The PDK used here is IHP SG13G2 with a modified .lib file: the timing, capacitance and power values were changed, while the .lef, .gds and wire RC files are unchanged. All results below are for the modified .lib, and differ from what the original PDK gives.

--- config.mk ---
export PLATFORM = ihp-sg13g2
export DESIGN_NAME = spi_master_tx_flat
export DESIGN_NICKNAME = d
export VERILOG_FILES = /design/src/rtl/spi_master_tx_if.sv /design/src/rtl/spi_master_tx.sv /design/src/flat_wrapper.sv
export SDC_FILE = /design/constraint.sdc
export NUM_CORES = 1
export LEC_CHECK = 0
export BUFFER_PORTS_ARGS = -buffer_cell sg13g2_buf_4
export CORE_MARGIN = 22
export CORE_UTILIZATION = 40
export DETAILED_ROUTE_END_ITERATION = 8
export LIB_FILES = /design/modified/sg13g2_stdcell_typ_1p20V_25C.lib
export SLEW_MARGIN = 25
export SYNTH_ARGS = -nofsm -noshare
export SYNTH_HDL_FRONTEND = slang
export SYNTH_SLANG_ARGS = --single-unit
--- constraint.sdc ---
create_clock -name clk -period 3.58 [get_ports clk]
set_input_delay 0.537 -clock clk [delete_from_list [all_inputs] [get_ports clk]]
set_output_delay 0.537 -clock clk [all_outputs]
set_load 0.02 [all_outputs]
--- src/rtl/spi_master_tx_if.sv ---
// Parallel and serial signal bundle for the SPI transmit master.
//   master modport : the spi_master_tx side (drives busy/done/rx_data and the serial pins)
//   slave modport  : the controller/board side (drives start/tx_data and the miso return)
// Parallel side: start, tx_data, busy, done, rx_data.
// Serial side  : sclk, mosi, sel_n (to the slave), miso (from the slave).
interface spi_master_tx_if #(
  parameter int DATA_WIDTH = 4
);
  logic                  start;
  logic [DATA_WIDTH-1:0] tx_data;
  logic                  busy;
  logic                  done;
  logic [DATA_WIDTH-1:0] rx_data;
  logic                  sclk;
  logic                  mosi;
  logic                  sel_n;
  logic                  miso;

  modport master (
    input  start, tx_data, miso,
    output busy, done, rx_data, sclk, mosi, sel_n
  );

  modport slave (
    output start, tx_data, miso,
    input  busy, done, rx_data, sclk, mosi, sel_n
  );
endinterface

--- src/rtl/spi_master_tx.sv ---
// SPI master (mode 0) that serialises one parallel word per start pulse,
// MSB first, and captures the slave's return line into rx_data.
//   clk  : system clock, all logic on its rising edge
//   rst  : synchronous, active-high reset
//   bus  : spi_master_tx_if.master
//          start/tx_data in, busy/done/rx_data out (parallel side)
//          sclk/mosi/sel_n out, miso in (serial side)
// Frame shape (CLK_DIV system clocks per sclk half-period):
//   SETUP one half-period with sel_n low and sclk low, SHIFT DATA_WIDTH
//   sclk periods (rise samples miso, fall advances mosi), HOLD one
//   half-period with sclk low, then done pulses as sel_n returns high.
module spi_master_tx #(
  parameter int DATA_WIDTH = 4,
  parameter int CLK_DIV    = 2
) (
  input logic              clk,
  input logic              rst,
  spi_master_tx_if.master  bus
);

  localparam int BIT_W = $clog2(DATA_WIDTH);
  localparam int DIV_W = (CLK_DIV > 1) ? $clog2(CLK_DIV) : 1;
  localparam logic [BIT_W-1:0] LAST_BIT = BIT_W'(DATA_WIDTH - 1);
  localparam logic [DIV_W-1:0] DIV_LAST = DIV_W'(CLK_DIV - 1);

  typedef enum logic [1:0] {
    IDLE,
    SETUP,
    SHIFT,
    HOLD
  } state_t;

  state_t                state;
  logic [DIV_W-1:0]      div_cnt;
  logic [BIT_W-1:0]      bit_cnt;
  logic [DATA_WIDTH-1:0] tx_shift;
  logic [DATA_WIDTH-1:0] rx_shift;
  logic                  tick;

  logic                  busy_r;
  logic                  done_r;
  logic [DATA_WIDTH-1:0] rx_data_r;
  logic                  sclk_r;
  logic                  mosi_r;
  logic                  sel_n_r;

  // One half-period of sclk has elapsed. With CLK_DIV=1 this is every cycle.
  assign tick = (div_cnt == DIV_LAST);

  // NOTE: every register here, including the shift registers, is assigned
  // with <= so all updates in a cycle see the values from before the edge.
  always_ff @(posedge clk) begin
    if (rst) begin
      state     <= IDLE;
      div_cnt   <= '0;
      bit_cnt   <= '0;
      tx_shift  <= '0;
      rx_shift  <= '0;
      busy_r    <= 1'b0;
      done_r    <= 1'b0;
      rx_data_r <= '0;
      sclk_r    <= 1'b0;
      mosi_r    <= 1'b0;
      sel_n_r   <= 1'b1;
    end else begin
      // done is a single-cycle pulse; only the HOLD exit raises it again.
      done_r <= 1'b0;

      // The divider only runs while a frame is in progress and wraps on tick.
      if (state == IDLE || tick) begin
        div_cnt <= '0;
      end else begin
        div_cnt <= div_cnt + 1'b1;
      end

      case (state)
        IDLE: begin
          if (bus.start) begin
            tx_shift <= bus.tx_data;
            bit_cnt  <= '0;
            mosi_r   <= bus.tx_data[DATA_WIDTH-1];
            sel_n_r  <= 1'b0;
            busy_r   <= 1'b1;
            state    <= SETUP;
          end
        end

        SETUP: begin
          if (tick) begin
            state <= SHIFT;
          end
        end

        SHIFT: begin
          if (tick) begin
            if (!sclk_r) begin
              // Rising tick: the slave changed miso on the previous fall,
              // so it is stable here.
              sclk_r   <= 1'b1;
              rx_shift <= {rx_shift[DATA_WIDTH-2:0], bus.miso};
            end else begin
              sclk_r <= 1'b0;
              if (bit_cnt != LAST_BIT) begin
                tx_shift <= {tx_shift[DATA_WIDTH-2:0], 1'b0};
                mosi_r   <= tx_shift[DATA_WIDTH-2];
                bit_cnt  <= bit_cnt + 1'b1;
              end else begin
                // Last bit already sent; mosi keeps its value into HOLD.
                state <= HOLD;
              end
            end
          end
        end

        HOLD: begin
          if (tick) begin
            state     <= IDLE;
            sel_n_r   <= 1'b1;
            busy_r    <= 1'b0;
            done_r    <= 1'b1;
            rx_data_r <= rx_shift;
          end
        end

        default: state <= IDLE;
      endcase
    end
  end

  assign bus.busy    = busy_r;
  assign bus.done    = done_r;
  assign bus.rx_data = rx_data_r;
  assign bus.sclk    = sclk_r;
  assign bus.mosi    = mosi_r;
  assign bus.sel_n   = sel_n_r;

endmodule

--- src/flat_wrapper.sv ---
// flat-port wrapper written by rule: the top's interface ports become plain ports
module spi_master_tx_flat 
#(
  parameter int DATA_WIDTH = 4,
  parameter int CLK_DIV    = 2
)
  (clk, rst, bus_start, bus_tx_data, bus_miso, bus_busy, bus_done, bus_rx_data, bus_sclk, bus_mosi, bus_sel_n);
  spi_master_tx_if #(.DATA_WIDTH(DATA_WIDTH)) bus_i ();
  input logic clk;
  input logic rst;
  input wire logic [$bits(bus_i.start)-1:0] bus_start;
  input wire logic [$bits(bus_i.tx_data)-1:0] bus_tx_data;
  input wire logic [$bits(bus_i.miso)-1:0] bus_miso;
  output wire logic [$bits(bus_i.busy)-1:0] bus_busy;
  output wire logic [$bits(bus_i.done)-1:0] bus_done;
  output wire logic [$bits(bus_i.rx_data)-1:0] bus_rx_data;
  output wire logic [$bits(bus_i.sclk)-1:0] bus_sclk;
  output wire logic [$bits(bus_i.mosi)-1:0] bus_mosi;
  output wire logic [$bits(bus_i.sel_n)-1:0] bus_sel_n;
  assign bus_i.start = bus_start;
  assign bus_i.tx_data = bus_tx_data;
  assign bus_i.miso = bus_miso;
  assign bus_busy = bus_i.busy;
  assign bus_done = bus_i.done;
  assign bus_rx_data = bus_i.rx_data;
  assign bus_sclk = bus_i.sclk;
  assign bus_mosi = bus_i.mosi;
  assign bus_sel_n = bus_i.sel_n;
  spi_master_tx #(.DATA_WIDTH(DATA_WIDTH), .CLK_DIV(CLK_DIV)) u_core (.clk(clk), .rst(rst), .bus(bus_i));
endmodule
--- ihp-sg13g2_excerpts/config.mk ---
# Excerpt of ihp-sg13g2/config.mk
# A value set with ?= is a default, which the design's own settings replace.
export DONT_USE_CELLS += \
sg13g2_lgcp_1 \
sg13g2_sighold \
sg13g2_slgcp_1 \
sg13g2_dfrbp_2
export CORE_MARGIN ?= 17.5
export PLACE_DENSITY ?= 0.65
export MIN_ROUTING_LAYER    ?= Metal2
export MAX_ROUTING_LAYER    ?= Metal5
--- ihp-sg13g2_excerpts/tech.lef ---
# Excerpt of ihp-sg13g2/lef/sg13g2_tech.lef
LAYER Metal2
  TYPE ROUTING ;
  DIRECTION VERTICAL ;
  PITCH 0.48 ;
  WIDTH 0.20 ;
END Metal2
LAYER Metal3
  TYPE ROUTING ;
  DIRECTION HORIZONTAL ;
  PITCH 0.42 ;
  WIDTH 0.20 ;
END Metal3
LAYER Metal4
  TYPE ROUTING ;
  DIRECTION VERTICAL ;
  PITCH 0.48 ;
  WIDTH 0.20 ;
END Metal4
LAYER Metal5
  TYPE ROUTING ;
  DIRECTION HORIZONTAL ;
  PITCH 0.42 ;
  WIDTH 0.20 ;
END Metal5
# Excerpt of ihp-sg13g2/lef/sg13g2_stdcell.lef
SITE CoreSite
  CLASS CORE ;
  SIZE 0.48 BY 3.78 ;
END CoreSite
--- ihp-sg13g2_excerpts/setRC.tcl ---
# Excerpt of ihp-sg13g2/setRC.tcl
# Resistance in kohm and capacitance in pF, per um of wire. Final timing uses extracted values instead.
set_layer_rc -layer Metal2 -resistance 2.53519E-03 -capacitance 1.69121E-04
set_layer_rc -layer Metal3 -resistance 1.54329E-03 -capacitance 1.82832E-04
set_layer_rc -layer Metal4 -resistance 6.31424E-04 -capacitance 1.66454E-04
set_layer_rc -layer Metal5 -resistance 6.84051E-04 -capacitance 8.57431E-05
set_wire_rc -signal -resistance 2.07259E-03 -capacitance 1.73072E-04
set_wire_rc -clock -resistance 2.48603E-03 -capacitance 1.44812E-04
--- ihp-sg13g2_excerpts/modified/cells.lib ---
/* modified .lib: these are not the original PDK's values */
/* Excerpt of the modified library that the flow read. It holds, for a selection of cell families,
   the type with the most total area after synthesis of the first run. It also covers part of the
   worst setup path after synthesis of the first run. Delay tables are given for some arcs of that
   path, cut to the rows and columns near its slews and loads. Of an arc's conditions, only those
   that set its delay on the path are kept. Further tables are examples, with their first few index
   points only. Everything else is left out. */
/* /design/modified/sg13g2_stdcell_typ_1p20V_25C.lib (modified) */
library (sg13g2_stdcell_typ_1p20V_25C) {
  delay_model : table_lookup;
  capacitive_load_unit (1,pf);
  leakage_power_unit : "1pW";
  time_unit : "1ns";
  voltage_unit : "1V";
  nom_voltage : 1.2;
  power_lut_template (POWER_7x7ds1) {
    variable_1 : input_transition_time;
    variable_2 : total_output_net_capacitance;
  }
  lu_table_template (TIMING_DELAY_7x7ds1) {
    variable_1 : input_net_transition;
    variable_2 : total_output_net_capacitance;
  }
  power_lut_template (passive_POWER_7x1ds1) {
    variable_1 : input_transition_time;
  }
  cell (sg13g2_a21oi_1) {
    area : 9.072;
    cell_leakage_power : 114.477;
    pin (Y) {
      direction : "output";
      function : "!((A1*A2)+B1)";
      internal_power () {
        related_pin : "B1";
        rise_power (POWER_7x7ds1) {
          index_1 ("0.0186, 0.0966, 0.174");
          index_2 ("0.001, 0.0234");
          values ( \
            "0.00288826, 0.00346453", \
            "0.00281171, 0.00314401", \
            "0.00301004, 0.00304542" \
          );
        }
      }
    }
    pin (A1) {
      direction : "input";
      capacitance : 0.00201933;
      rise_capacitance : 0.00200057;
      fall_capacitance : 0.00203809;
    }
    pin (A2) {
      direction : "input";
      capacitance : 0.00204316;
      rise_capacitance : 0.0020742;
      fall_capacitance : 0.00201212;
    }
    pin (B1) {
      direction : "input";
      capacitance : 0.00192845;
      rise_capacitance : 0.0019757;
      fall_capacitance : 0.00188122;
    }
  }
  cell (sg13g2_a221oi_1) {
    area : 14.5152;
    pin (Y) {
      direction : "output";
      function : "!((A1*A2)+(B1*B2)+C1)";
      timing () {
        related_pin : "A2";
        timing_sense : negative_unate;
        timing_type : combinational;
        when : "(A1 * B1 * !B2 * !C1)";
        cell_rise (TIMING_DELAY_7x7ds1) {
          index_1 ("0.0966, 0.174, 0.3294");
          index_2 ("0.001, 0.0234");
          values ( \
            "0.229288, 0.538697", \
            "0.260953, 0.574762", \
            "0.30835, 0.63993" \
          );
        }
      }
    }
    pin (A1) {
      direction : "input";
      capacitance : 0.00198759;
      rise_capacitance : 0.00197064;
      fall_capacitance : 0.00200454;
    }
    pin (A2) {
      direction : "input";
      capacitance : 0.00201165;
      rise_capacitance : 0.00204401;
      fall_capacitance : 0.00197931;
    }
    pin (B1) {
      direction : "input";
      capacitance : 0.00195944;
      rise_capacitance : 0.00195386;
      fall_capacitance : 0.00196501;
    }
    pin (B2) {
      direction : "input";
      capacitance : 0.0020238;
      rise_capacitance : 0.00206712;
      fall_capacitance : 0.00198048;
    }
    pin (C1) {
      direction : "input";
      capacitance : 0.00191345;
      rise_capacitance : 0.00196536;
      fall_capacitance : 0.00186155;
    }
  }
  cell (sg13g2_and3_1) {
    area : 12.7008;
    cell_leakage_power : 249.325;
    pin (X) {
      direction : "output";
      function : "(A*B*C)";
      timing () {
        related_pin : "A";
        timing_sense : positive_unate;
        timing_type : combinational;
        cell_rise (TIMING_DELAY_7x7ds1) {
          index_1 ("0.0186, 0.0966, 0.174");
          index_2 ("0.001, 0.0234");
          values ( \
            "0.151033, 0.278053", \
            "0.204456, 0.332334", \
            "0.243346, 0.373803" \
          );
        }
      }
    }
    pin (A) {
      direction : "input";
      capacitance : 0.00266251;
      rise_capacitance : 0.00265503;
      fall_capacitance : 0.00266997;
    }
    pin (B) {
      direction : "input";
      capacitance : 0.00264013;
      rise_capacitance : 0.00268436;
      fall_capacitance : 0.0025959;
    }
    pin (C) {
      direction : "input";
      capacitance : 0.0026486;
      rise_capacitance : 0.00270544;
      fall_capacitance : 0.00259177;
    }
  }
  cell (sg13g2_buf_1) {
    area : 7.2576;
    cell_leakage_power : 100.388;
    pin (X) {
      direction : "output";
      function : "A";
      timing () {
        related_pin : "A";
        timing_sense : positive_unate;
        timing_type : combinational;
        cell_rise (TIMING_DELAY_7x7ds1) {
          index_1 ("0.0186, 0.0966, 0.174");
          index_2 ("0.001, 0.0234, 0.039");
          values ( \
            "0.0680902, 0.157982, 0.217681", \
            "0.113675, 0.204442, 0.264239", \
            "0.14219, 0.233967, 0.29365" \
          );
        }
      }
    }
    pin (A) {
      direction : "input";
      capacitance : 0.00156174;
      rise_capacitance : 0.00158198;
      fall_capacitance : 0.00154149;
    }
  }
  cell (sg13g2_dfrbpq_1) {
    area : 48.9888;
    cell_leakage_power : 622.83;
    pin (Q) {
      direction : "output";
      function : "IQ";
      timing () {
        related_pin : "CLK";
        timing_sense : non_unate;
        timing_type : rising_edge;
        cell_rise (TIMING_DELAY_7x7ds1) {
          index_1 ("0.0186, 0.0966, 0.174");
          index_2 ("0.001, 0.0234");
          values ( \
            "0.189138, 0.268083", \
            "0.234598, 0.314239", \
            "0.265658, 0.345152" \
          );
        }
      }
    }
    pin (CLK) {
      direction : "input";
      capacitance : 0.00227114;
      rise_capacitance : 0.00243487;
      fall_capacitance : 0.00208012;
      internal_power () {
        rise_power (passive_POWER_7x1ds1) {
          index_1 ("0.0186, 0.0966");
          values ( \
            "0.0121515, 0.0117266" \
          );
        }
      }
    }
    pin (D) {
      direction : "input";
      capacitance : 0.00116409;
      rise_capacitance : 0.00115581;
      fall_capacitance : 0.00117237;
    }
    pin (RESET_B) {
      direction : "input";
      capacitance : 0.00417106;
      rise_capacitance : 0.0041792;
      fall_capacitance : 0.00416427;
    }
    ff (IQ,IQN) {
      clear : "RESET_B'";
      clocked_on : "CLK";
      next_state : "D";
    }
  }
  cell (sg13g2_inv_1) {
    area : 5.4432;
    cell_leakage_power : 84.4243;
    pin (Y) {
      direction : "output";
      function : "!(A)";
      timing () {
        related_pin : "A";
        timing_sense : negative_unate;
        timing_type : combinational;
        cell_rise (TIMING_DELAY_7x7ds1) {
          index_1 ("0.0186, 0.0966");
          index_2 ("0.001, 0.0234");
          values ( \
            "0.037839, 0.15621", \
            "0.0732935, 0.234377" \
          );
        }
      }
    }
    pin (A) {
      direction : "input";
      capacitance : 0.00197854;
      rise_capacitance : 0.00201425;
      fall_capacitance : 0.00194284;
    }
  }
  cell (sg13g2_mux2_1) {
    area : 18.144;
    cell_leakage_power : 219.242;
    pin (X) {
      direction : "output";
      function : "(!S*A0)+(S*A1)";
      timing () {
        related_pin : "A0";
        timing_sense : positive_unate;
        timing_type : combinational;
        cell_rise (TIMING_DELAY_7x7ds1) {
          index_1 ("0.0186, 0.0966, 0.174");
          index_2 ("0.001, 0.0234, 0.039");
          values ( \
            "0.101091, 0.191455, 0.248255", \
            "0.146533, 0.237323, 0.294246", \
            "0.177456, 0.269389, 0.326495" \
          );
        }
      }
    }
    pin (A0) {
      direction : "input";
      capacitance : 0.00230786;
      rise_capacitance : 0.0023431;
      fall_capacitance : 0.00227261;
    }
    pin (A1) {
      direction : "input";
      capacitance : 0.00239423;
      rise_capacitance : 0.00242933;
      fall_capacitance : 0.00235913;
    }
    pin (S) {
      direction : "input";
      capacitance : 0.00419176;
      rise_capacitance : 0.00423017;
      fall_capacitance : 0.00415334;
    }
  }
  cell (sg13g2_nand2_1) {
    area : 7.2576;
    cell_leakage_power : 129.181;
    pin (Y) {
      direction : "output";
      function : "!(A*B)";
      timing () {
        related_pin : "B";
        timing_sense : negative_unate;
        timing_type : combinational;
        cell_fall (TIMING_DELAY_7x7ds1) {
          index_1 ("0.0966, 0.174");
          index_2 ("0.001, 0.0234, 0.039");
          values ( \
            "0.0764088, 0.211277, 0.293796", \
            "0.0946831, 0.25134, 0.337923" \
          );
        }
      }
      internal_power () {
        related_pin : "B";
        rise_power (POWER_7x7ds1) {
          index_1 ("0.0186, 0.0966");
          index_2 ("0.001, 0.0234");
          values ( \
            "0.00161125, 0.00173311", \
            "0.00148524, 0.00162067" \
          );
        }
      }
    }
    pin (A) {
      direction : "input";
      capacitance : 0.00225103;
      rise_capacitance : 0.00228356;
      fall_capacitance : 0.00221849;
    }
    pin (B) {
      direction : "input";
      capacitance : 0.00232293;
      rise_capacitance : 0.0024149;
      fall_capacitance : 0.00223096;
    }
  }
  cell (sg13g2_nor2_1) {
    area : 7.2576;
    cell_leakage_power : 135.995;
    pin (Y) {
      direction : "output";
      function : "!(A+B)";
      timing () {
        related_pin : "B";
        timing_sense : negative_unate;
        timing_type : combinational;
        cell_rise (TIMING_DELAY_7x7ds1) {
          index_1 ("0.0186, 0.0966");
          index_2 ("0.001, 0.0234");
          values ( \
            "0.0666342, 0.315622", \
            "0.109638, 0.381993" \
          );
        }
        cell_fall (TIMING_DELAY_7x7ds1) {
          index_1 ("0.0186, 0.0966");
          index_2 ("0.001, 0.0234");
          values ( \
            "0.0412448, 0.138632", \
            "0.0812094, 0.225188" \
          );
        }
      }
    }
    pin (A) {
      direction : "input";
      capacitance : 0.00234132;
      rise_capacitance : 0.00231938;
      fall_capacitance : 0.00236327;
    }
    pin (B) {
      direction : "input";
      capacitance : 0.00224768;
      rise_capacitance : 0.00230443;
      fall_capacitance : 0.00219091;
    }
  }
  cell (sg13g2_o21ai_1) {
    area : 9.072;
    cell_leakage_power : 165.898;
    pin (Y) {
      direction : "output";
      function : "!((A1+A2)*B1)";
      timing () {
        related_pin : "A1";
        timing_sense : negative_unate;
        timing_type : combinational;
        cell_rise (TIMING_DELAY_7x7ds1) {
          index_1 ("0.0186, 0.0966, 0.174");
          index_2 ("0.001, 0.0234");
          values ( \
            "0.10962, 0.366748", \
            "0.156371, 0.419892", \
            "0.18677, 0.465375" \
          );
        }
      }
    }
    pin (A1) {
      direction : "input";
      capacitance : 0.0034727;
      rise_capacitance : 0.00356811;
      fall_capacitance : 0.00337729;
    }
    pin (A2) {
      direction : "input";
      capacitance : 0.00344082;
      rise_capacitance : 0.00363337;
      fall_capacitance : 0.00324827;
    }
    pin (B1) {
      direction : "input";
      capacitance : 0.00330592;
      rise_capacitance : 0.00339861;
      fall_capacitance : 0.00321323;
    }
  }
  cell (sg13g2_or3_1) {
    area : 12.7008;
    cell_leakage_power : 109.731;
    pin (X) {
      direction : "output";
      function : "(A+B+C)";
      timing () {
        related_pin : "A";
        timing_sense : positive_unate;
        timing_type : combinational;
        cell_rise (TIMING_DELAY_7x7ds1) {
          index_1 ("0.0186, 0.0966, 0.174");
          index_2 ("0.001, 0.0234, 0.039");
          values ( \
            "0.0703665, 0.144095, 0.191739", \
            "0.114932, 0.18909, 0.23669", \
            "0.145231, 0.220579, 0.268138" \
          );
        }
      }
    }
    pin (A) {
      direction : "input";
      capacitance : 0.00256829;
      rise_capacitance : 0.00257876;
      fall_capacitance : 0.00255782;
    }
    pin (B) {
      direction : "input";
      capacitance : 0.00250235;
      rise_capacitance : 0.00253874;
      fall_capacitance : 0.00246597;
    }
    pin (C) {
      direction : "input";
      capacitance : 0.00237905;
      rise_capacitance : 0.0024744;
      fall_capacitance : 0.00228371;
    }
  }
  cell (sg13g2_tiehi) {
    area : 7.2576;
    cell_leakage_power : 47.0335;
    pin (L_HI) {
      direction : "output";
      function : "1";
    }
  }
  cell (sg13g2_xnor2_1) {
    area : 14.5152;
    cell_leakage_power : 177.238;
    pin (Y) {
      direction : "output";
      function : "!(A^B)";
      timing () {
        related_pin : "A";
        timing_sense : non_unate;
        timing_type : combinational;
        cell_rise (TIMING_DELAY_7x7ds1) {
          index_1 ("0.0186, 0.0966, 0.174");
          index_2 ("0.001, 0.0234");
          values ( \
            "0.100089, 0.343004", \
            "0.150766, 0.402193", \
            "0.182247, 0.453315" \
          );
        }
      }
    }
    pin (A) {
      direction : "input";
      capacitance : 0.00382282;
      rise_capacitance : 0.00384539;
      fall_capacitance : 0.00380025;
    }
    pin (B) {
      direction : "input";
      capacitance : 0.00346005;
      rise_capacitance : 0.00347453;
      fall_capacitance : 0.00344557;
    }
  }
}
# results with the modified .lib
# [Word level (Yosys, flattened, before mapping)]
# Index checks and enable logic that the tools add are counted.
[op_classes] n_addsub=2 mul=0 n_div=0 magnitude_cmp=0 eq_ne=11 shifts=0 muxes=30 bitwise=2 n_reduce_logical=12
[ops] operator="2-to-1 mux 2 bit" n=10
[ops] operator="2-to-1 mux 3 bit" n=4
[ops] operator="2-to-1 mux 1 bit" n=10
[ops] operator="inequality test 2 x 1 -> 1 bit, second input constant" n=5
[ops] operator="one-hot mux 2 bit (4 select lines)" n=1
[ops] operator="inequality test 2 bit, second input constant" n=3
[ops] operator="one-hot mux 1 bit (2 select lines)" n=3
[ops] operator="one-hot mux 3 bit (2 select lines)" n=1
[ops] operator="AND reduction 3 bit" n=2
[ops] operator="AND reduction 6 bit" n=1
[ops] operator="AND reduction 5 bit" n=1
[ops] operator="equality test 2 bit, second input constant" n=2
[ops] operator="one-hot mux 2 bit (2 select lines)" n=1
[ops] operator="AND reduction 2 bit" n=2
[ops] operator="nonzero test 2 bit" n=2
[ops] operator="OR reduction 2 bit" n=2
[ops] operator="adder 2 x 1 -> 2 bit, second input constant" n=1
[ops] operator="equality test 2 x 1 -> 1 bit, second input constant" n=1
[ops] operator="logical NOT 2 bit" n=1
[ops] operator="NOT 1 bit" n=2
[ops] operator="adder 1 bit, second input constant" n=1
[ops] operator="logical OR 1 bit" n=1
[totals] regBits=21 latch_bits=0 mem_bits_rw=0 rom_bits=0 input_bits=8 output_inout_bits=9 word_cells=68 memories=0

# [Depth between registers and ports, before layout]
# Gate-level depths: netlist of the first run.
[logic_depth] depth_word=5 ltp_mapped=5 mapped_depth_nobuf=4

# [Least setup slack after synthesis of the first run]
# No wires, ideal clock.
[synth_timing] path_kind="input-to-reg" start="in bus_start" end="reg u_core.mosi_r, in the netlist u_core.bus.mosi" setup_time_ps=189 arrival_time_ps=1104 required_ps=3391 slack_ps=2287 cell_stages=4 n_path_buf=0 path_cell_list="nor2_1 > nor2_1 > nand2_1 > a221oi_1"
[synth_via] elab_chain_len=2
[synth_rtl] element="start, declared" line="flat_wrapper.sv:11" rtl="input wire logic [$bits(bus_i.start)-1:0] bus_start;"
[synth_rtl] element="inequality test 2 bit (no line)"
[synth_rtl] element="AND reduction 5 bit (no line)"
[synth_rtl] element="end signal, assigned" line="spi_master_tx.sv:81" rtl="mosi_r <= bus.tx_data[DATA_WIDTH-1];"
[synth_rtl] element="end signal, assigned" line="spi_master_tx.sv:105" rtl="mosi_r <= tx_shift[DATA_WIDTH-2];"
[synth_rtl] element="end, declared" line="spi_master_tx.sv:44" rtl="logic mosi_r;"
# Every way passes these cells.
# A chain may end at the register's enable or synchronous reset.

# [Worst setup path in the final report of the first run]
[layout_timing] start="reg u_core.state[1]" end="reg u_core.tx_shift[1]"
[layout_via] elab_chain_len=3 elab_cells_between_ends=9 classes_between="eq/ne: 5; mux: 1; reduce/logical: 3"
[layout_rtl] element="start, declared" line="spi_master_tx.sv:33" rtl="state_t state;"
[layout_rtl] element="start signal, assigned" line="spi_master_tx.sv:54" rtl="state <= IDLE;"
[layout_rtl] element="start signal, assigned" line="spi_master_tx.sv:84" rtl="state <= SETUP;"
[layout_rtl] element="start signal, assigned" line="spi_master_tx.sv:90" rtl="state <= SHIFT;"
[layout_rtl] element="equality test 2 bit / logical NOT 2 bit (equally long branches)" line="spi_master_tx.sv:76" rtl="case (state)"
[layout_rtl] element="inequality test 2 x 1 -> 1 bit (no line) (tied with other cells)"
[layout_rtl] element="AND reduction 5 bit (no line)"
[layout_rtl] element="end signal, assigned" line="spi_master_tx.sv:79" rtl="tx_shift <= bus.tx_data;"
[layout_rtl] element="end signal, assigned" line="spi_master_tx.sv:104" rtl="tx_shift <= {tx_shift[DATA_WIDTH-2:0], 1'b0};"
[layout_rtl] element="end, declared" line="spi_master_tx.sv:36" rtl="logic [DATA_WIDTH-1:0] tx_shift;"
# Parallel ways exist; a longest one is shown, timed or not.

# [Cells and area after synthesis of the first run, for the excerpt's cell types]
[synth_cells_by_type] lib_cell="dfrbpq_1" n=21 total_area_um2=1028.8
[synth_cells_by_type] lib_cell="a21oi_1" n=15 total_area_um2=136.1
[synth_cells_by_type] lib_cell="nand2_1" n=16 total_area_um2=116.1
[synth_cells_by_type] lib_cell="nor2_1" n=11 total_area_um2=79.8
[synth_cells_by_type] lib_cell="a221oi_1" n=5 total_area_um2=72.6
[synth_cells_by_type] lib_cell="inv_1" n=7 total_area_um2=38.1
[synth_cells_by_type] lib_cell="o21ai_1" n=4 total_area_um2=36.3
[synth_cells_by_type] lib_cell="buf_1" n=4 total_area_um2=29.0
[synth_cells_by_type] lib_cell="mux2_1" n=1 total_area_um2=18.1
[synth_cells_by_type] lib_cell="xnor2_1" n=1 total_area_um2=14.5
[synth_cells_by_type] lib_cell="and3_1" n=1 total_area_um2=12.7
[synth_cells_by_type] lib_cell="or3_1" n=1 total_area_um2=12.7
[synth_cells_by_type] lib_cell="tiehi" n=1 total_area_um2=7.3
[synth_cells_by_type] lib_cell="types not in the excerpt (11)" n=21 total_area_um2=219.5
[synth_cells_by_type] lib_cell="total" n=109 total_area_um2=1821.6

# [Worst setup path after synthesis of the first run, arc by arc]
# No wires, ideal clock.
[synth_path_start] path_kind="input-to-reg" input_arrival_ns=0.5370
[synth_path_arcs] lib_cell="nor2_1" arc="B -> Y" edge_in_out="rise -> fall" input_slew_ns=0.0000 fanout=2 load_cap_pF=0.0044 arc_delay_ns=0.0449 t_out_ns=0.5819
[synth_path_arcs] lib_cell="nor2_1" arc="B -> Y" edge_in_out="fall -> rise" input_slew_ns=0.0654 fanout=3 load_cap_pF=0.0069 arc_delay_ns=0.1618 t_out_ns=0.7436
[synth_path_arcs] lib_cell="nand2_1" arc="B -> Y" edge_in_out="rise -> fall" input_slew_ns=0.1551 fanout=3 load_cap_pF=0.0059 arc_delay_ns=0.1236 t_out_ns=0.8672
[synth_path_arcs] lib_cell="a221oi_1" arc="A2 -> Y" edge_in_out="fall -> rise" input_slew_ns=0.1098 fanout=1 load_cap_pF=0.0012 arc_delay_ns=0.2369 t_out_ns=1.1041
[synth_path_end] arrival_time_ns=1.1041 required_ns=3.3906 slack_ns=2.2865

# results with the modified .lib
==> results of run 1 <==
==> cell usage after synthesis, types with 2 or more instances <==
cell	number	share of area [%]
buf_1	4	1.6
dfrbpq_1	21	56
a21oi_1	15	7.5
nand2_1	16	6.4
o21ai_1	4	2.0
nand3_1	4	2.0
inv_1	7	2.1
nor2_1	11	4.4
a221oi_1	5	4.0
a22oi_1	2	1.2
nand2b_1	6	3.0
nor3_1	2	1.0
==> power groups by stage <==
stage | clock network (mW) | registers, mW | logic, mW
3_5_place_dp | 0 | 0.367 | 0.0275
6_report | 0.0845 | 0.359 | 0.0280
2_1_floorplan | 0 | 0.367 | 0.0176
4_1_cts | 0.0873 | 0.359 | 0.0277
3_3_place_gp | 0 | 0.367 | 0.0273
5_1_grt | 0.0965 | 0.359 | 0.0322
==> through the flow <==
| step | hold WS [ns] | setup slack (ns) |
|---|---|---|
| 2_1_floorplan | 0.346 | 2.29 |
| 3_3_place_gp | 0.371 | 2.05 |
| 3_5_place_dp | 0.375 | 1.99 |
| 4_1_cts | 0.404 | 1.98 |
| 5_1_grt | 0.423 | 1.76 |
| 6_report | 0.400 | 1.95 |
==> routing by layer <==
| metal | track usage, % | routed length, microns |
|---|---|---|
| Metal2 | 10.8 | 1730 |
| Metal3 | 5.20 | 1200 |
| Metal4 | 0 | 21 |
| Metal5 | 0 | 0 |
==> how the worst max path moves through the flow <==
stage	startpoint	to
final	u_core.state[1]$_SDFFE_PP0P_	u_core.tx_shift[1]$_SDFFE_PP0P_
after detailed placement	bus_start	u_core.tx_shift[1]$_SDFFE_PP0P_
after global placement	bus_start	u_core.bus.mosi$_SDFFE_PP0P_
after CTS	u_core.state[1]$_SDFFE_PP0P_	u_core.tx_shift[1]$_SDFFE_PP0P_
after global routing	u_core.state[1]$_SDFFE_PP0P_	u_core.tx_shift[1]$_SDFFE_PP0P_
after floorplan	bus_start	u_core.bus.mosi$_SDFFE_PP0P_
==> critical path, delay by kind of cell (launching register included) <==
family | cells | cell delay (ns)
and+or+nand+nor | 3 | 0.53
AOI/OAI and AO/OA | 1 | 0.29
DFF | 1 | 0.35
buffers and inverters | 1 | 0.24
==> cell type report <==
type / instances / area (sq um)
clock buffer: 8 / 88.9
fill: 248 / 2050
inverter: 7 / 38.1
multi-input combinational: 75 / 695
sequential: 21 / 1030
tie: 21 / 152
timing repair buffer: 21 / 269
==> state kept, by name, indices dropped and copies added (netlist names) <==
register            cells
u_core.bus.mosi         1
u_core.tx_shift         3
u_core.bus.busy         1
u_core.state            2
u_core.bus.done         1
u_core.bit_cnt          2
u_core.div_cnt          1
u_core.bus.rx_data      4
u_core.bus.sclk         1
u_core.rx_shift         4
u_core.bus.sel_n        1
==> cell usage in the layout, fill, tap and decap left out <==
| cell type | count |
|---|---|
| a21oi_1 | 15 |
| a221oi_1 | 5 |
| a22oi_1 | 2 |
| and2_1 | 1 |
| and2_2 | 1 |
| and3_1 | 1 |
| buf_1 | 5 |
| buf_2 | 5 |
| buf_4 | 19 |
| dfrbpq_1 | 21 |
| inv_1 | 7 |
| mux2_1 | 1 |
| nand2_1 | 16 |
| nand2_2 | 1 |
| nand2b_1 | 6 |
| nand3_1 | 4 |
| nor2_1 | 11 |
| nor2b_1 | 1 |
| nor3_1 | 2 |
| nor3_2 | 1 |
| o21ai_1 | 4 |
| or2_1 | 1 |
| or3_1 | 1 |
| tiehi | 21 |
| xnor2_1 | 1 |
==> cell families after synthesis <==
kind of cell / count (synthesis) / share of synthesized area [%]
compound gates: 26 / 14.6
buf+inv: 12 / 4.98
other cells: 1 / 0.398
xor+xnor: 1 / 0.797
mux: 1 / 0.996
flops: 21 / 56.5
simple gates: 47 / 21.7
==> results by stage, run 1 <==
Outcome:
- The flow ran to the end, and the final reports show no timing, DRC or antenna violations.

Clock tree:
- Counting every sink on the clock net gives 21.
- The clock buffer count from CTS is 5.
- The buffer depth of the longest clock path is 2.
- The master cell of the clock root buffer is buf_2.
- The CTS tree is built.
- The number of buffers inserted by hold repair at cts is 0.
- The later pin in the worst-skew pair is clocked with a latency of 0.27 ns.
- The number of buffers added for setup after CTS is 0.
- Post-CTS repair changed the size of 0 cells.
- The H-tree generated during clock tree synthesis spans 2 levels.
- After clock tree synthesis, the clock-pin slew on the worst setup and hold paths is 0.09 ns.

Timing:
- For the final database, setup skew stands at 0.0191 ns.
- The maximum achievable frequency is 615 MHz.
- The part of the cycle the worst path needs is a little under half.
- The final number of setup-violating endpoints is 0.
- The relative max-transition margin is 84.9%.
- After routing, the total negative slack on setup checks comes to 0 ns.
- Setup repair after global routing left no endpoint under its margin.
- The transition time at the pin with the least slew margin is 0.380 ns.
- The hold violation total from the final report is 0.
- The final max-slew violation count is 0.
- Subtracting the final worst setup slack from the clock period gives 1.63 ns.
- The max-fanout violation count was 0.

Route:
- The detailed-route wire length per cell is a little under 20 microns.
- The number of optimization iterations in the first detailed-route pass is 4.
- The violation count after the first detailed-routing iteration is 22.
- The final layout contains routed wiring with a total length of 2950 microns.
- The total vias in the final route is between 800 and 900.
- The DRC violation count after routing is 0.
- In this run the remaining antenna-violating nets after routing total 0.
- The average vias per placed instance is about 5.4.

Pwr:
- Combinational logic is responsible for about 5.9% of the overall power.
- The net switching share of the total power is 13.8%.
- The analysis attributes to net switching a power of 0.0650 mW.
- The clock network power share is 17.9%.
- The fraction of power consumed by sequential logic is 76.2%.
- In this run the power density over the cells is 208 nW/um^2.
- The design internal power is 0.406 mW.
- Summing internal, switching and leakage power gives ~0.47 mW.
- In this run the static leakage power is about 120 nW.
- VDD sags by at most ~1.1 mV.

Critical path:
- In this run the critical register-to-register path is launched from u_core.state[1]$_SDFFE_PP0P_.
- The critical path startpoint category is a flop.
- For flop-to-flop paths, the worst setup slack is 1.95 ns.
- The maximum fanout encountered on the critical timing path is 8.
- Among all stages on the critical path, the largest delay is contributed by dfrbpq_1.
- In this run the critical register-to-register path is captured at u_core.tx_shift[1]$_SDFFE_PP0P_.
- For the worst setup path, the data arrival time is 1.68 ns.
- The worst setup path is captured at a flop.
- Walking the worst path, the cells encountered are buf_1, nor2_1, nor2_1, nand2_1, a221oi_1.
- The worst setup path category is flop to flop.
- The endpoint required time on the critical path is between 3 and 4 ns.
- The cell depth of the worst flop-to-flop path is 5.
- Counting stages on the worst path, the most repeated cell is nor2_1.
- The largest single stage delay on the critical path is 0.35 ns.

Floorplan:
- 17 I/O pins were placed.
- The core region is 4320 sq um.
- The die covers 12400 sq um.
- The initial core utilization is between 40% and 50%.
- The flow inserted 0 tap cells.
- The initialized floorplan defines 17 standard-cell rows.
- The width of the die is 111 microns.
- From bottom edge to top edge, the die measures 111 microns.

Layout:
- The layout-stage area growth over the synthesis result is 24.7%.
- The final instance count without filler cells is 153.
- The fraction of final layout cells sized beyond drive strength 1 is 17.6%.
- The number of antenna diodes in the final layout is 0.
- The layout net count is 160.
- Once layout is done, the placed cells without fillers occupy between 2000 and 2500 sq um.
- The post-layout utilization of the core is between 50% and 60%.

Min path:
- The type of the worst min-delay path is flop to flop.
- The worst hold path was traced through 2 stages.
- The end point of the most critical hold path is u_core.bus.rx_data[3]$_SDFFE_PP0P_.
- The start point of the worst min-delay path is u_core.bus.rx_data[3]$_SDFFE_PP0P_.

Placed design:
- During placement, the flow inserted port buffers numbering 16.
- The number of instances in the placed design is 145.
- The routability congestion estimate is 0.475.
- The area of placed instances is 2180 sq um.
- The placed wire-length estimate after detailed placement is around 2300 microns.

GRT:
- The initial antenna violation count came to 0.
- The global-route usage over all layers is under 10%.
- The global-route congestion overflow total is 0.
- The first global-routing pass estimated between 5000 and 6000 microns of wire.
- The maximum number of pins on one net before global-route repair is 9.
- The number of global-route vias before repair is 826.

Synth:
- The synthesized netlist contains 24 unique library cells.
- The synthesized design contains 21 register bits.
- The instance count of the mapped netlist is 109.
- The most used flip-flop cell after synthesis is dfrbpq_1.
- The average footprint of a synthesized cell is about 17 sq um.
- The area of the mapped netlist is 1820 sq um.
- The register area share after synthesis is 56.5%.
- For this run, the number of Yosys warnings is 1.

Flow run:
- Max-cap violations in this run came to 0.
No activity file was read; power rests on OpenSTA's default activity.
==> run 2: changes to the inputs <==
--- a/config.mk
+++ b/config.mk
@@ -5,6 +5,7 @@
 export SDC_FILE = /design/constraint.sdc
 export NUM_CORES = 1
 export LEC_CHECK = 0
+export ABC_AREA = 1
 export BUFFER_PORTS_ARGS = -buffer_cell sg13g2_buf_4
 export CORE_MARGIN = 22
 export CORE_UTILIZATION = 40
==> constraint.sdc (replaced) <==
create_clock -name clk -period 1.4 [get_ports clk]
set_input_delay 0.21 -clock clk [delete_from_list [all_inputs] [get_ports clk]]
set_output_delay 0.21 -clock clk [all_outputs]
set_load 0.02 [all_outputs]
# results with the modified .lib
==> run 2 against run 1 <==
  * Cell area increased by 0.24%
  * Worst hold slack got worse by 0.25 ns
  * First-iteration DRC count increased by 27%
  * Register-to-register slack got worse by 1.8 ns
  * Non-clock buffer count increased by 2
  * Largest cell class unchanged
  * Largest power group unchanged
==> results by stage, run 2 <==
Timing:
- The final number of setup-violating endpoints is 0.
- Timing would allow up to 826 MHz.
- The hold violation total from the final report is 0.
- The final max-slew violation count came to 0.
- The max-fanout violation count is 0.
- Setup repair after global routing left no endpoint under its margin.
- The part of the cycle the worst path needs is 86.5%.
- After routing, the total negative slack on setup checks comes to 0 ns.
- The transition time at the pin with the least slew margin is ~0.22 ns.
- The minimum clock period is between 1 and 1.5 ns.
- The relative max-transition margin is 91.4%.
- The setup clock skew after layout is 0.0131 ns.

Floorplan:
- Once the floorplan was initialized, standard cells occupied a little over two fifths of the core.
- The width of the die is 112 microns.
- The count of pins on the block boundary is 17.
- The die height is 112 microns.
- The die covers 12500 sq um.
- During tapcell insertion the tool placed 0 well taps.
- The region available for standard cell placement spans 4320 sq um.
- Row generation in the floorplan step produced 17 rows.

Clock tree:
- The clock passes through at most 2 buffers.
- Clock-pin slew was measured on the worst setup and hold paths at 0.09 ns.
- The quantity of gates resized following cts is 0.
- The number of buffers added for setup after CTS is 0.
- The insertion delay of the later-clocked pin in the worst-skew pair is 0.27 ns.
- The CTS tree is built.
- The TritonCTS sink count is 21.
- The deepest level of the CTS H-tree is 2.
- The number of buffers inserted by hold repair at cts is 0.
- The clock buffer count from CTS is 5.
- The master cell of the clock root buffer is buf_2.

Synth:
- The most used flip-flop cell after synthesis is dfrbpq_1.
- The most frequently used cell type in the post-synthesis netlist is nand2_1.
- The synthesized design spends more area on one cell type than any other, namely dfrbpq_1.
- Counting instances in the post-synthesis netlist gives the leading cell types as nand2_1 (25), dfrbpq_1 (21), nand3_1 (15), a21oi_1 (14), inv_1 (12).
- After synthesis, flip-flops and latches occupy 56.0% of the total area.
- The instance count of the mapped netlist is 114.
- The fraction of synthesized cell area taken by the top area cell type is 56.0%.
- The number of storage elements in the synthesis netlist is 21.
- For this run, the number of Yosys warnings is 1.
- By area the synthesized netlist is led by dfrbpq_1 (56%), nand2_1 (9.9%), nand3_1 (7.4%).
- The synthesized netlist contains 19 unique library cells.
- After synthesis, the mean cell area works out to approximately 16 sq um.
- The cell area that synthesis handed to floorplanning was 1840 sq um.

GRT:
- The number of global-route vias before repair is 820.
- The global-route usage over all layers is 3.63%.
- The maximum number of pins on one net before global-route repair is 9.
- The initial antenna violation count was 0.
- The first-pass GRT wire length is 4770 microns.
- The global-route congestion overflow total is 0.

Route:
- Dividing the detail-routed wire length by the instance count gives 18.1 microns.
- The violation count after the first detailed-routing iteration is 28.
- The number of optimization iterations in the first detailed-route pass is 4.
- Once detail routing completed, the nets flagged for antenna violations numbered 0.
- The DRC violation count after routing is 0.
- The total vias in the final route is 815.
- Wires add up to 2920 microns.
- The average vias per placed instance is 5.06.

Critical path:
- STA classifies the critical path startpoint as a flop.
- The worst setup path category is flop to flop.
- The endpoint required time on the critical path is 1.47 ns.
- Data on the critical path arrives at its endpoint at 1.28 ns.
- In this run the worst path has a maximum fanout of 7.
- The endpoint kind of the worst setup timing path is a flop.

Pwr:
- The leakage power summed over all cells is approximately 120 nW.
- Dividing total power by cell area gives a power density of 703 nW/um^2.
- IR analysis of the VDD net gives a maximum drop of 16.7 mV.

Outcome:
- The flow ran to the end, and the final reports show no timing, DRC or antenna violations.

Layout:
- In the layout the commonest cells are nand2_1 (25), dfrbpq_1 (21), tiehi (21), buf_4 (19), nand3_1 (15).
- The layout-stage area growth over the synthesis result is 24.0%.
- The number of antenna diodes in the final layout is 0.
- The post-route netlist has approximately 19% of its cells at a drive strength greater than 1.
- The most common cell after layout, fill and taps aside is nand2_1.
- Summing all non-filler instances in the final layout gives an area of 2280 sq um.
- At the end of the flow, the number of nets in the layout was 168.

Min path:
- The type of the worst min-delay path is primary input to flop.

Flow run:
- The tool flagged a number of max-cap violations equal to 0.

Placed design:
- The routability congestion estimate is 0.473.
- The number of input and output port buffers inserted is 16.
- Detailed placement finished with a half-perimeter wire length of 2280 microns.
- The area of placed instances is 2170 sq um.
-- run 2: changes by cell type in the layout (fill, tap and decap cells not counted), sizes merged, moves of 2 or more --
cell	before	now
nand2b	6	4
a22oi	2	0
nand3	4	15
buf	29	31
nor3	3	0
a221oi	5	0
nand2	17	29
and2	2	0
nor2	11	5
inv	7	13
-- run 2: cell families after synthesis --
family	share of synthesized area, %
AOI/OAI and AO/OA	10.1
DFF	56.0
other	0.395
buffers and inverters	8.10
and+or+nand+nor	25.4
-- run 2: worst max-delay path, stage by stage, from the launching register on --
cell and delay, ns:
dfrbpq_1 0.32, nand3_1 0.26, nor2_2 0.24, nand2_1 0.11, o21ai_1 0.09
-- run 2: layer usage --
layer | wire [microns] | track usage, %
Metal5 | 0 | 0
Metal4 | 28 | 0
Metal3 | 1340 | 5.61
Metal2 | 1540 | 9.40
-- run 2: power by group --
group	switching, mW	internal (mW)
Clock	0.117	0.0999
Sequential	0.0434	1.02
Combinational	0.191	0.125
Total	0.351	1.25
-- run 2: final cells by class --
class / instances / area, sq um
inverter: 13 / 72.6
fill: 266 / 2040
clock buffer: 8 / 88.9
sequential: 21 / 1030
multi-input combinational: 75 / 651
timing repair buffer: 23 / 283
tie: 21 / 152
-- run 2: worst paths after layout --
| check | from | to | slack (ns) | cells after the start |
|---|---|---|---|---|
| worst max-delay path | u_core.state[1]$_SDFFE_PP0P_ | u_core.bus.rx_data[0]$_SDFFE_PP0P_ | 0.19 | 4 |
| worst min-delay path | rst | u_core.bus.sclk$_SDFFE_PP0P_ | 0.15 | 2 |
| worst max register to register | u_core.state[1]$_SDFFE_PP0P_ | u_core.bus.rx_data[0]$_SDFFE_PP0P_ | 0.19 | 4 |
| worst min register to register | u_core.rx_shift[3]$_SDFFE_PP0P_ | u_core.rx_shift[3]$_SDFFE_PP0P_ | 0.40 | 2 |
-- run 2: metrics by stage --
step                      cells  power [mW]  util, %  hold slack (ns)  setup WS (ns)
final                       161        1.60     52.7            0.150          0.189
after global routing        161        1.69     52.7            0.113         0.0324
after CTS                   158        1.60     52.2            0.145          0.110
after detailed placement    150        1.40     50.2            0.378          0.159
after global placement      150        1.39     50.2            0.360          0.236
after floorplan             134        1.33        -            0.293          0.366
==> run 3: changes to the inputs <==
--- a/config.mk
+++ b/config.mk
@@ -11,6 +11,7 @@
 export CORE_UTILIZATION = 40
 export DETAILED_ROUTE_END_ITERATION = 8
 export LIB_FILES = /design/modified/sg13g2_stdcell_typ_1p20V_25C.lib
+export RECOVER_POWER = 100
 export SLEW_MARGIN = 25
 export SYNTH_ARGS = -nofsm -noshare
 export SYNTH_HDL_FRONTEND = slang
# results with the modified .lib
==> run 3 against run 2 <==
  * Non-clock buffer count stayed put
  * Wire length hardly changed
  * Core utilization is 1.6 points lower
  * Via count is 0.61% lower
  * Cell count stayed put
  * Worst hold slack hardly changed
  * Clock skew hardly changed
  * Flip-flop and latch count stayed put
  * Register-to-register slack hardly changed
  * Clock-buffer cell count stayed put
  * Largest cell class unchanged
  * Highest routed layer unchanged
==> results by stage, run 3 (same netlist as run 2, synthesis figures left out) <==
Outcome:
- The flow ran to the end, and the final reports show no timing, DRC or antenna violations.

Critical path:
- For the worst setup path, the data required time is 1.47 ns.
- The terminus of the critical flop-to-flop path is u_core.bus.rx_data[0]$_SDFFE_PP0P_.
- The worst setup path category is flop to flop.
- The cell depth of the worst flop-to-flop path is 4.
- The source of the worst register-to-register timing path is u_core.state[1]$_SDFFE_PP0P_.
- The worst setup path is captured at a flop.
- In this run the worst path has a maximum fanout of 7.
- The arrival time reported for the critical path endpoint is 1.28 ns.
- The worst register-to-register path has a setup slack of 0.19 ns.
- The critical path startpoint category is a flop.

Route:
- For this block, the via count after detailed routing is 810.
- The wire length after detailed routing is 2910 microns.
- The detailed-route wire length per cell is between 15 and 20 microns.
- The number of optimization iterations in the first detailed-route pass is 3.
- The post-detailed-route count of antenna-violating nets is 0.
- Dividing the detail-routed via count by the number of cells gives roughly 5.0.
- For this run, design rule violations remaining after detail routing come to 0.
- The violation count after the first detailed-routing iteration is 30.

Timing:
- The transition time at the pin with the least slew margin is 0.216 ns.
- The hold violation total from the final report is 0.
- The total negative slack is 0 ns.
- For the final database, setup skew stands at 0.0133 ns.
- The worst path needs 1.21 ns of the cycle, external delays included.
- The max-fanout violation count is 0.
- The final max-slew violation count was 0.
- The part of the cycle the worst path needs is 86.5%.
- Static timing analysis puts the maximum clock frequency at between 800 and 900 MHz.
- Measured against its own limit, the worst slew margin works out to between 90% and 100%.
- Setup repair after global routing left no endpoint under its margin.
- The final number of setup-violating endpoints is 0.

Layout:
- Relative to the synthesized area, the layout overhead comes to 20.3%.
- In the layout the commonest cells are nand2_1 (26), dfrbpq_1 (21), tiehi (21), buf_1 (16), nand3_1 (15).
- Summing all flip-flop and latch instances after layout gives 1030 sq um.
- The post-route standard cell area excluding fillers is about 2200 sq um.
- The fraction of final layout cells sized beyond drive strength 1 is 13.0%.
- The most common cell after layout, fill and taps aside is nand2_1.
- The filler cells instantiated in the layout total ~280.
- The layout net count is 168.
- The multi-input gate area in the final layout is 648 sq um.
- The diode insertion count for antenna repair is 0.

Placed design:
- The number of input and output port buffers inserted is 16.
- The area of placed instances is 2170 sq um.
- The routability congestion estimate is ~0.47.
- The placed wire-length estimate after detailed placement is 2280 microns.

Clock tree:
- The CTS tree is built.
- The insertion delay of the later-clocked pin in the worst-skew pair is 0.27 ns.
- The deepest level of the CTS H-tree is 2.
- The master cell of the clock root buffer is buf_2.
- The tree built by TritonCTS fans out to 21 sinks.
- Hold repair after CTS inserted 0 buffers.
- The clock buffer count from CTS is 5.
- After clock tree synthesis, the clock-pin slew on the worst setup and hold paths is approximately 0.09 ns.
- The buffer depth of the longest clock path is 2.
- The quantity of gates resized following cts is 0.

Floorplan:
- The initial core utilization is 42.5%.
- The die height is 112 microns.
- The core footprint is about 4300 sq um.
- The total die area is 12500 sq um.
- The standard-cell row count is 17.
- The count of inserted tapcells is 0.
- During I/O placement, the number of pins put on the boundary was 17.
- The width of the die is 112 microns.

Pwr:
- Dividing total power by cell area gives a power density of 718 nW/um^2.
- VDD sags by at most 16.7 mV.
- The analysis attributes to cell leakage a power of around 120 nW.
- The post-layout total power is 1.59 mW.

Min path:
- In this run the most critical hold path is launched from rst.
- The worst hold path belongs to the class primary input to flop.
- The path with the worst hold slack has its endpoint at u_core.bus.sclk$_SDFFE_PP0P_.
- The number of cells traversed by the worst hold path is 2.

GRT:
- The number of global-route vias before repair is 820.
- Entering global routing, the biggest net connects 9 pins.
- Global routing used under 10% of the available tracks across all layers.
- The first-pass GRT wire length is about 4800 microns.
- The initial antenna violation count is 0.
- The global-route congestion overflow total is 0.

Flow run:
- The number of maximum-capacitance violations is 0.
[run 3: cell types whose count changed in the layout (fill, tap and decap cells not counted)]
cell     previous run  this run
buf_1               7        16
buf_4              19        10
nand2_1            25        26
nand2_2             4         3
[run 3: cell type report]
class                           instances  area share [%]
Inverter                               13            3.29
Tie cell                               21            6.90
Clock buffer                            8            4.03
Multi-Input combinational cell         75            29.3
Timing Repair Buffer                   23            9.86
Sequential cell                        21            46.6
[run 3: layer usage]
metal	track usage, %	share of wire, %	up-vias	routed length [microns]
Metal1	-	-	453	-
Metal2	9.40	54	351	1570
Metal3	5.61	46	6	1330
Metal4	0	0.62	0	18
Metal5	0	0	-	0
[run 3: worst max path at each step]
stage,endpoint,start,slack (ns)
after detailed placement,u_core.state[1]$_SDFFE_PP0P_,u_core.state[0]$_SDFFE_PP0P_,0.16
final,u_core.bus.rx_data[0]$_SDFFE_PP0P_,u_core.state[1]$_SDFFE_PP0P_,0.19
after global placement,u_core.state[1]$_SDFFE_PP0P_,u_core.state[0]$_SDFFE_PP0P_,0.24
after CTS,u_core.state[1]$_SDFFE_PP0P_,u_core.state[0]$_SDFFE_PP0P_,0.11
after global routing,u_core.bus.rx_data[0]$_SDFFE_PP0P_,u_core.state[1]$_SDFFE_PP0P_,0.03
after floorplan,u_core.state[1]$_SDFFE_PP0P_,u_core.bus.sclk$_SDFFE_PP0P_,0.37
[run 3: timing repair]
| item | CTS | global route |
|---|---|---|
| setup endpoints to repair | 0 | 5 |
| endpoints found under the hold margin | 0 | 0 |
| setup buffers | 0 | 3 |
[run 3: power breakdown]
group          total [mW]  internal, mW  switching, mW
Combinational       0.303         0.113          0.189
Sequential           1.07          1.02         0.0423
Clock               0.217        0.0999          0.117
Total                1.59          1.24          0.349
[run 3: worst max-delay path, cell delays in order, from the launching register on]
cell      delay [ns]
dfrbpq_1        0.32
nand3_1         0.26
nor2_2          0.24
nand2_1         0.11
o21ai_1         0.09
[run 3: per-stage QoR]
stage / util (%) / setup slack [ns] / cells / hold WS (ns)
2_1_floorplan: - / 0.366 / 134 / 0.293
3_3_place_gp: 50.2 / 0.236 / 150 / 0.360
3_5_place_dp: 50.2 / 0.159 / 150 / 0.378
4_1_cts: 52.2 / 0.110 / 158 / 0.145
5_1_grt: 51.1 / 0.0324 / 161 / 0.113
6_report: 51.1 / 0.189 / 161 / 0.150
